[src/rtl/vdma_burst_arbiter.sv]
// rtl/vdma_burst_arbiter.sv - round-robin arbiter sharing one AXI burst engine among VDMA channels
// Optional feature macro: VDMA_ARB_TAIL_PRIORITY_EN (tail requests win over burst requests)
module vdma_burst_arbiter #(
    parameter int ID_W  = 2,
    parameter int LSIZE = 9
) (
    input  logic                           clock,
    input  logic                           rst,
    input  logic                           enable,
    input  logic [(1<<ID_W)-1:0]           burst_req,
    input  logic [(1<<ID_W)-1:0]           tail_req,
    input  logic [(1<<ID_W)*LSIZE-1:0]     req_len,
    output logic [(1<<ID_W)-1:0]           resp,
    output logic [(1<<ID_W)-1:0]           done,
    output logic                           cmd_valid,
    input  logic                           cmd_ready,
    output logic [LSIZE-1:0]               cmd_len,
    output logic [ID_W-1:0]                cmd_id,
    output logic                           cmd_tail,
    input  logic                           eng_done,
    output logic                           busy
);

    localparam int NUM_REQ = 1 << ID_W;

    typedef enum logic [1:0] {
        IDLE      = 2'd0,
        ISSUE     = 2'd1,
        WAIT_DONE = 2'd2,
        RELEASE   = 2'd3
    } state_t;

    state_t               state;
    state_t               state_nxt;
    logic [ID_W-1:0]      ptr;
    logic [ID_W-1:0]      ptr_nxt;

    // Arbitration results, only consumed while IDLE
    logic [NUM_REQ-1:0]   elig;
    logic                 arb_found;
    logic [ID_W-1:0]      arb_win;
    logic [ID_W-1:0]      cand;

    // Next values for the registered outputs
    logic                 cmd_valid_nxt;
    logic [LSIZE-1:0]     cmd_len_nxt;
    logic [ID_W-1:0]      cmd_id_nxt;
    logic                 cmd_tail_nxt;
    logic [NUM_REQ-1:0]   resp_nxt;
    logic [NUM_REQ-1:0]   done_nxt;
    logic                 busy_nxt;

    // Pick the first eligible channel at or after ptr, wrapping around
    always_comb begin
`ifdef VDMA_ARB_TAIL_PRIORITY_EN
        // Tail requests drain partially filled FIFOs, so they pre-empt full bursts;
        // a channel raising both is already counted in the tail set.
        elig = (|tail_req) ? tail_req : burst_req;
`else
        elig = burst_req | tail_req;
`endif
        arb_found = 1'b0;
        arb_win   = ptr;
        cand      = '0;
        for (int k = 0; k < NUM_REQ; k++) begin
            // ID_W-bit addition wraps naturally at NUM_REQ
            cand = ptr + ID_W'(k);
            if (!arb_found && elig[cand]) begin
                arb_found = 1'b1;
                arb_win   = cand;
            end
        end
    end

    // Next-state and next-output logic; outputs are registered from these values
    always_comb begin
        state_nxt     = state;
        ptr_nxt       = ptr;
        cmd_valid_nxt = 1'b0;
        cmd_len_nxt   = cmd_len;
        cmd_id_nxt    = cmd_id;
        cmd_tail_nxt  = cmd_tail;
        resp_nxt      = '0;
        done_nxt      = '0;
        case (state)
            IDLE: begin
                if (enable && arb_found) begin
                    state_nxt     = ISSUE;
                    cmd_valid_nxt = 1'b1;
                    cmd_id_nxt    = arb_win;
                    cmd_len_nxt   = req_len[int'(arb_win)*LSIZE +: LSIZE];
                    // Both request bits set on one channel means a tail transfer
                    cmd_tail_nxt  = tail_req[arb_win];
                    ptr_nxt       = arb_win + ID_W'(1);
                end
            end
            ISSUE: begin
                // The command stays posted even if the requester drops its level
                cmd_valid_nxt = 1'b1;
                if (cmd_ready) begin
                    cmd_valid_nxt = 1'b0;
                    resp_nxt      = NUM_REQ'(1) << cmd_id;
                    state_nxt     = WAIT_DONE;
                end
            end
            WAIT_DONE: begin
                if (eng_done) begin
                    done_nxt  = NUM_REQ'(1) << cmd_id;
                    state_nxt = RELEASE;
                end
            end
            RELEASE: begin
                // One dead cycle lets the channel retire its registered request
                state_nxt = IDLE;
            end
            default: begin
                state_nxt = IDLE;
            end
        endcase
        busy_nxt = (state_nxt != IDLE);
    end

    // State, pointer and output registers
    always_ff @(posedge clock) begin
        if (rst) begin
            state     <= IDLE;
            ptr       <= '0;
            cmd_valid <= 1'b0;
            cmd_len   <= '0;
            cmd_id    <= '0;
            cmd_tail  <= 1'b0;
            resp      <= '0;
            done      <= '0;
            busy      <= 1'b0;
        end else begin
            state     <= state_nxt;
            ptr       <= ptr_nxt;
            cmd_valid <= cmd_valid_nxt;
            cmd_len   <= cmd_len_nxt;
            cmd_id    <= cmd_id_nxt;
            cmd_tail  <= cmd_tail_nxt;
            resp      <= resp_nxt;
            done      <= done_nxt;
            busy      <= busy_nxt;
        end
    end

endmodule

[config.mk]
export PLATFORM = ihp-sg13g2
export DESIGN_NAME = vdma_burst_arbiter
export DESIGN_NICKNAME = d
export VERILOG_FILES = /design/src/rtl/vdma_burst_arbiter.sv
export SDC_FILE = /design/constraint.sdc
export NUM_CORES = 1
export LEC_CHECK = 0
export BUFFER_PORTS_ARGS = -buffer_cell sg13g2_buf_2
export CAP_MARGIN = 20
export CORE_AREA = 22 22 97 100
export CTS_CLUSTER_DIAMETER = 80
export DETAILED_ROUTE_END_ITERATION = 16
export DIE_AREA = 0 0 119 122
export MAX_ROUTING_LAYER = Metal4
export PLACE_DENSITY = 0.78
export SYNTH_ARGS = -nofsm -noshare
export SYNTH_HDL_FRONTEND = slang
export SYNTH_SLANG_ARGS = --single-unit
export TNS_END_PERCENT = 20
[constraint.sdc]
create_clock -name clock -period 1.4 [get_ports clock]
set_input_delay 0.21 -clock clock [delete_from_list [all_inputs] [get_ports clock]]
set_output_delay 0.21 -clock clock [all_outputs]
set_load 0.01 [all_outputs]
==> flow_summary.ini, run 1 <==
[detailed_routing]
via_per_inst = 5.24
detail_route.first_pass.iterations = 4
drtIter0Drc = 32
ant_nets = 0
routed-via-count = 1356
drc = 0
drt-total-wl_mm = 5.92
wl_metal2_mm = 3.58
route.metal4.wl_um = 86
wl_metal3_mm = 2.25
post_drt_wl_per_cell_um = 22.9

[synthesis]
synth.cell_area_um2 = 2570
synth_top_area_cell = dfrbpq_1
synth_area_leaders = dfrbpq_1 50%, mux2_1 13%, nand2_1 6.5%
ys.flop_type = dfrbpq_1
synth_common_cells = 26 x dfrbpq_1, 23 x nand2_1, 18 x mux2_1, 12 x nor2_1, 10 x a22oi_1
synth_seq_area_share = 0.497
synth_most_common_cell = dfrbpq_1
ys_types = 28
synth_top_area_share = 0.497
syn_inst = 150
ys_seq_elements = 26
syn_avg_cell_area_um2 = 17.1
synth_warnings = 1

[die]
core-area_um2 = 5660
die_area_um2 = 14500
ios = 71
tap-cell-count = 0
die_w_um = 119
placementRows = 20
die_y_um = 122
start_util = 0.453

[timing]
finClkSkew_ns = 0.00617
setup_violations = 0
period_needed_ns = 1.24
hold_ws_ns = 0.203
rsz0062_at_grt = false
slew_viol_final = 0
period_share = 0.886
timing.setup.tns_ns = 0
relSlewSlack = 0.903
timing.final.hold_violations = 0
max_slew.worst_pin.slew_ns = 0.243
drv_fanout = 0
max_clock_freq_mhz = 806
fin_ws_ns = 0.159

[final_layout]
fin_nets = 308
stdcell_area_um2 = 3550
multi_input_area_um2 = 1180
seqCellArea_um2 = 1270
fillCellCount = 328
areaGrowthSynthToFinish_pct = 38.5
diodes = 0
layout-drive-gt1-share = 0.324

[clock_tree]
cts.sinks = 26
cts_setup_buffers = 0
cts_root_buf = buf_4
cts_buffers = 5
cts_hold_buf = 0
cts_resized = 0
ctsLongestPathBuffers = 2
clk_pin_slew_ns = 0.05
cts_tree = done
insertion_delay_ns = 0.19
h-tree-depth = 2

[global_routing]
grt_pass1_wl_mm = 9.16
grt.total_usage = 0.0809
grt_antenna_before_repair = 0
grt_overflow_total = 0
grt_max_degree = 9
grt_pass1_vias = 1448

[run]
drv_cap = 0

[placement]
dp_hpwl_mm = 5.08
gp_congestion = 0.643
place_area_um2 = 3470
dp_slack_ns = 0.0385
io_buffers = 70

[worst_setup_path]
worst_setup_path_end_kind = flip-flop
crit_arrival_ns = 1.33
critical_path_required_ns = 1.48
worst-path-max-fanout = 8
worst-setup-path-type = flip-flop to flip-flop
cp-start-kind = flip-flop

[power]
power_mw = 1.74
p_per_area_nw_per_um2 = 490
peakVddDrop_uv = 9120
power_leakage_nw = 148

[status]
status = finished clean

[hold_path]
worst_hold_path_type = input port to flip-flop
==> registers in the layout, indices dropped and copies added, names as in the netlist <==
name and count:
resp 4, cmd_id 2, busy 1, cmd_valid 1, ptr 2, cmd_len 9, cmd_tail 1, done 4
state 2
==> path summary, 6_finish.rpt <==
check | slack [ns] | start | cells after the start | endpoint
max reg2reg | 0.16 | ptr[0] | 8 | cmd_len[6]
min | 0.20 | rst | 2 | cmd_id[1]
min reg2reg | 0.29 | cmd_len[4] | 2 | cmd_len[4]
max | 0.16 | ptr[0] | 8 | cmd_len[6]
==> placed cells by master (no fill, tap or decap), types with 2 or more instances in the layout <==
master,instances
mux2_1,18
buf_8,2
dfrbpq_1,26
or2_1,2
nor2_1,12
nor3_1,5
a22oi_1,10
buf_2,71
buf_4,7
nor4_1,6
nand2_1,23
and3_1,2
tiehi,26
a221oi_1,2
nand3_1,3
a21oi_1,9
nor2b_1,3
buf_1,8
inv_1,8
o21ai_1,7
==> worst max-delay path, cell delays in order (launching register included) <==
cell	delay, ns
dfrbpq_1	0.24
nor2b_1	0.13
o21ai_1	0.07
a22oi_1	0.14
buf_8	0.13
buf_4	0.11
mux2_1	0.16
a22oi_1	0.09
nand2_1	0.06
==> cell type report <==
cell class,count,area share
Clock inverter,2,0.00306
Inverter,7,0.0123
Tie cell,26,0.0531
Multi-Input combinational cell,110,0.334
Sequential cell,26,0.359
Timing Repair Buffer,83,0.219
Clock buffer,5,0.0204
==> stage by stage <==
| step | instances | utilization |
|---|---|---|
| finish | 259 | 0.628 |
| global route | 259 | 0.628 |
| CTS | 259 | 0.628 |
| detailed placement | 252 | 0.613 |
| global placement | 252 | 0.613 |
| floorplan | 175 | - |
==> power by group <==
part | switching [mW] | internal [mW]
clock network | 0.157 | 0.136
logic | 0.154 | 0.186
registers | 0.0260 | 1.08
total | 0.336 | 1.40
==> metal layers <==
layer,GRT usage,share of wire,up-vias
Metal2,0.164,0.61,590
Metal5,-,0,-
Metal1,-,-,748
Metal3,0.0792,0.38,18
Metal4,0,0.015,0
==> cells by family after synthesis <==
group | after synthesis | share of synthesized area
and+or+nand+nor | 61 | 0.206
AOI/OAI and AO/OA | 29 | 0.115
DFF | 26 | 0.497
muxes | 19 | 0.135
buffers and inverters | 13 | 0.0389
xor gates and xnor gates | 1 | 0.00566
other | 1 | 0.00283
Note: power is estimated with default switching activity, not from simulation.
==> run 2, diff against run 1 <==
Settings changed: ABC_AREA from default to 1, CORE_AREA 22 22 97 100 to 22 22 102 105, DIE_AREA 0 0 119 122 to 0 0 124 127, PLACE_DENSITY 0.78 to 0.79.
==> flow_summary.ini, run 2 <==
[power]
power_leakage_nw = 142
swShare = 0.312
power.internal_mw = 1.82
combPwrFrac = 0.451
p_per_area_nw_per_um2 = 579
peakVddDrop_uv = 5940
p_switching_uw = 826
pwr-share-seq = 0.440
power_mw = 2.65
p_clk_frac = 0.109

[global_routing]
grt.total_usage = 0.100
grt_max_degree = 9
grt_overflow_total = 0
grt_pass1_vias = 1997
grt_antenna_before_repair = 0
grt_pass1_wl_mm = 12.6

[final_layout]
areaGrowthSynthToFinish_pct = 47.0
final_cell_mix = 74 x buf_2, 64 x nand3_1, 46 x buf_1
mostFrequentLayoutCell = buf_2
diodes = 0
top_regs = cmd_len x9, done x4, resp x4
fin_nets = 429
layout-drive-gt1-share = 0.376
largest_register_ff_count = 9
top_register = cmd_len

[timing]
fin_ws_ns = -0.137
max_slew.worst_pin.slew_ns = 0.206
slew_viol_final = 0
period_share = 1.10
period_needed_ns = 1.54
setup_violations = 12
timing.final.hold_violations = 0
finClkSkew_ns = 0.00355
rsz0062_at_grt = true
timing.setup.tns_ns = -1.23
max_clock_freq_mhz = 651
relSlewSlack = 0.918
drv_fanout = 0

[detailed_routing]
detail_route.first_pass.iterations = 4
ant_nets = 0
post_drt_wl_per_cell_um = 21.0
drt-total-wl_mm = 7.97
drc = 0
drtIter0Drc = 99
routed-via-count = 1933
via_per_inst = 5.09

[placement]
dp_hpwl_mm = 6.69
gp_congestion = 0.731
io_buffers = 70

[synthesis]
syn_avg_cell_area_um2 = 13.8
synth_seq_area_share = 0.410
ys_seq_elements = 26
synth_most_common_cell = nand3_1
synth_top_area_share = 0.410
synth_top_area_cell = dfrbpq_1
ys_types = 21
synth_warnings = 1
syn_inst = 225
synth_common_cells = 64 x nand3_1, 31 x nand2_1, 26 x dfrbpq_1, 25 x nand2_2, 13 x nor2_1
synth_area_leaders = dfrbpq_1 41%, nand3_1 19%, nand2_2 8.8%
synth.cell_area_um2 = 3110
ys.flop_type = dfrbpq_1

[clock_tree]
cts_tree = done
cts_root_buf = buf_4
clk_pin_slew_ns = 0.05
h-tree-depth = 2
ctsLongestPathBuffers = 2
cts.sinks = 26
cts_buffers = 5
insertion_delay_ns = 0.19

[worst_setup_path]
worst_setup_path_end_kind = flip-flop
critical_path_required_ns = 1.48
cp-start-kind = flip-flop
worst-setup-path-type = flip-flop to flip-flop
worst-path-max-fanout = 8
crit_arrival_ns = 1.61

[status]
status = finished, violations left
violations = negative setup slack

[die]
core-area_um2 = 6330
start_util = 0.491
die_y_um = 127
ios = 71
placementRows = 21
tap-cell-count = 0
die_w_um = 124
die_area_um2 = 15700

[hold_path]
worst_hold_path_type = input port to flip-flop

[run]
drv_cap = 0
[run 2: per-stage QoR]
stage / utilization / instances / setup slack [ns] / hold slack, ns / cell area [um^2]
2_1_floorplan: - / 250 / 0.0427 / 0.263 / 3290
3_3_place_gp: 0.685 / 362 / -0.111 / 0.329 / 4330
3_5_place_dp: 0.685 / 362 / -0.153 / 0.329 / 4330
4_1_cts: 0.711 / 377 / -0.0672 / 0.147 / 4490
5_1_grt: 0.722 / 380 / -0.252 / 0.148 / 4570
6_report: 0.722 / 380 / -0.137 / 0.158 / 4570
[run 2: worst max-delay path, cell delays in order (launching register included)]
cell,delay (ns)
dfrbpq_2,0.23
xor2_1,0.19
nand3_1,0.15
nand2_2,0.07
nor2_2,0.04
buf_1,0.07
nand2b_1,0.05
nand3_1,0.10
nand2_1,0.07
nand2_1,0.08
nand2_2,0.06
buf_8,0.08
nand3_1,0.10
nand2_2,0.06
a21oi_2,0.06
[run 2: path summary, 6_finish.rpt]
check / startpoint / endpoint / slack, ns / cells past startpoint
max: ptr[0] / cmd_len[5] / -0.14 / 14
min reg2reg: cmd_id[0] / done[0] / 0.35 / 1
max reg2reg: ptr[0] / cmd_len[5] / -0.14 / 14
min: rst / cmd_id[0] / 0.16 / 2
[run 2: cell type report]
| cell class | count | area, um^2 |
|---|---|---|
| clock buffers | 5 | 72.6 |
| clock inverters | 2 | 10.9 |
| fillers | 315 | 1760 |
| inverters | 12 | 68.9 |
| multi-input cells | 175 | 1660 |
| flip-flops and latches | 26 | 1280 |
| tie cells | 26 | 189 |
| repair buffers | 134 | 1290 |
[run 2: logic make-up after synthesis]
family	count (synthesis)	synth area share
other	1	0.00234
AND/OR/NAND/NOR	148	0.422
flip-flops	26	0.410
AO/OA/AOI/OAI	25	0.0905
XOR/XNOR	2	0.00935
buffers and inverters	23	0.0660
[run 2: power by group through the flow]
stage	sequential [mW]	clock, mW	combinational (mW)
6_report	1.16	0.288	1.19
3_3_place_gp	1.17	0	1.06
3_5_place_dp	1.18	0	1.08
5_1_grt	1.17	0.325	1.32
4_1_cts	1.16	0.299	1.13
2_1_floorplan	1.18	0	0.635
[run 2: timing repair]
| item | in CTS | in global routing |
|---|---|---|
| endpoints found under the setup margin | 13 | 17 |
| cloned | 0 | 0 |
| hold buffers | 0 | 0 |
| setup buffers | 8 | 3 |
| resized for setup | 7 | 12 |
| pin swaps | 22 | 10 |
[run 2: routing by layer]
metal   wire length [um]  global-route usage
Metal5                 0                   -
Metal4               239             0.00183
Metal3              3180               0.102
Metal2              4540               0.196
==> run 3, diff against run 2 <==
Settings changed: CORE_AREA 22 22 102 105 to 22 22 101 104, CTS_BUF_LIST from default to sg13g2_buf_8, DIE_AREA 0 0 124 127 to 0 0 123 126, PLACE_DENSITY 0.79 to 0.81, SKIP_CTS_REPAIR_TIMING from default to 1.
==> flow_summary.ini, run 3 (synthesis gave the netlist of run 2 again) <==
[clock_tree]
ctsLongestPathBuffers = 2
h-tree-depth = 2
clk_pin_slew_ns = 0.03
cts_root_buf = buf_8
insertion_delay_ns = 0.14
cts_buffers = 5
cts.sinks = 26
cts_tree = done

[worst_setup_path]
critPathSlowestCell = dfrbpq_2
critical_path_required_ns = 1.42
cp.buffers_inverters = 4
worst-setup-path-type = flip-flop to flip-flop
cp-start-kind = flip-flop
max_stage_delay_ns = 0.23
crit_path_frequent_cell = nand3_1
crit_arrival_ns = 1.59
cp_cell_sequence = inv_2 -> nand2_1 -> buf_1 -> nand3_1 -> nand2_2 -> nand3_1 -> nand3_1 -> buf_8 -> buf_2 -> nand3_1 -> nand3_1 -> nand2_2 -> a21oi_2
worst-path-max-fanout = 8
worst_setup_path_end_kind = flip-flop
r2r_start = ptr[0]
cpLargestDelayFamily = simple AND/OR/NAND/NOR gates
crit_start = ptr[0]

[detailed_routing]
drt-total-wl_mm = 8.11
ant_nets = 0
via_per_inst = 5.18
drc = 0
detail_route.first_pass.iterations = 4
routed-via-count = 1959
drtIter0Drc = 86
post_drt_wl_per_cell_um = 21.5

[global_routing]
grt_overflow_total = 0
grt_antenna_before_repair = 0
grt_pass1_vias = 1971
grt.total_usage = 0.0970
grt_max_degree = 9
grt_pass1_wl_mm = 12.2

[power]
p_clk_frac = 0.156
peakVddDrop_uv = 10400
p_switching_uw = 850
combPwrFrac = 0.426
power_leakage_nw = 141
power.internal_mw = 1.95
swShare = 0.304
p_per_area_nw_per_um2 = 615
pwr-share-seq = 0.418

[timing]
relSlewSlack = 0.918
setup_violations = 14
drv_fanout = 0
slew_viol_final = 0
finClkSkew_ns = 0.00170
hold_ws_ns = 0.213
max_clock_freq_mhz = 635
period_needed_ns = 1.58
max_slew.worst_pin.slew_ns = 0.205
rsz0062_at_grt = true
timing.final.hold_violations = 0
fin_ws_ns = -0.175
period_share = 1.13

[final_layout]
final_core_util = 0.728
fin_nets = 427
layout-drive-gt1-share = 0.376
top_regs = cmd_len x9, done x4, resp x4
areaGrowthSynthToFinish_pct = 46.4
diodes = 0
top_register = cmd_len
mostFrequentLayoutCell = buf_2
largest_register_ff_count = 9
final_cell_mix = 79 x buf_2, 64 x nand3_1, 43 x buf_1

[die]
tap-cell-count = 0
die_area_um2 = 15500
ios = 71
die_w_um = 123
start_util = 0.497
die_y_um = 126
placementRows = 21
core-area_um2 = 6250

[placement]
gp_congestion = 0.755
dp_hpwl_mm = 6.62
io_buffers = 70

[hold_path]
min_from = rst
worst_hold_path_type = input port to flip-flop

[status]
status = finished, violations left
violations = negative setup slack

[run]
drv_cap = 0
-- run 3: worst paths after layout --
| check | end | slack (ns) | cells past startpoint |
|---|---|---|---|
| worst max-delay path | cmd_len[4] | -0.18 | 13 |
| worst min-delay path | cmd_id[0] | 0.21 | 2 |
| worst max register to register | cmd_len[4] | -0.18 | 13 |
| worst min register to register | done[2] | 0.34 | 1 |
-- run 3: power groups by stage --
stage | logic (mW) | clock network, mW | registers [mW]
finish | 1.19 | 0.436 | 1.17
global route | 1.31 | 0.467 | 1.18
CTS | 1.09 | 0.449 | 1.17
detailed placement | 1.09 | 0 | 1.18
global placement | 1.07 | 0 | 1.17
floorplan | 0.635 | 0 | 1.18
-- run 3: per-stage QoR --
| step | setup slack, ns | area, um^2 | cells | setup TNS (ns) | total power [mW] |
|---|---|---|---|---|---|
| floorplan | 0.0427 | 3290 | 250 | 0 | 1.82 |
| global placement | -0.136 | 4270 | 358 | -1.49 | 2.24 |
| detailed placement | -0.182 | 4270 | 358 | -2.08 | 2.26 |
| CTS | -0.161 | 4400 | 365 | -1.83 | 2.71 |
| global route | -0.294 | 4550 | 378 | -3.65 | 2.95 |
| finish | -0.175 | 4550 | 378 | -1.82 | 2.80 |
-- run 3: layer usage --
layer   part of all wire  vias up  global-route usage  wire length (um)
Metal4             0.044        0             0.00309               353
Metal3              0.45       63               0.112              3630
Metal5                 0        -                   -                 0
Metal1                 -     1060                   -                 -
Metal2              0.51      836               0.171              4130
-- run 3: cell type report --
cell class | count | area (um^2)
timing repair buffer | 132 | 1230
inverter | 12 | 67.1
clock buffer | 5 | 118
clock inverter | 2 | 10.9
tie | 26 | 189
sequential | 26 | 1280
multi-input combinational | 175 | 1660
fill | 294 | 1700
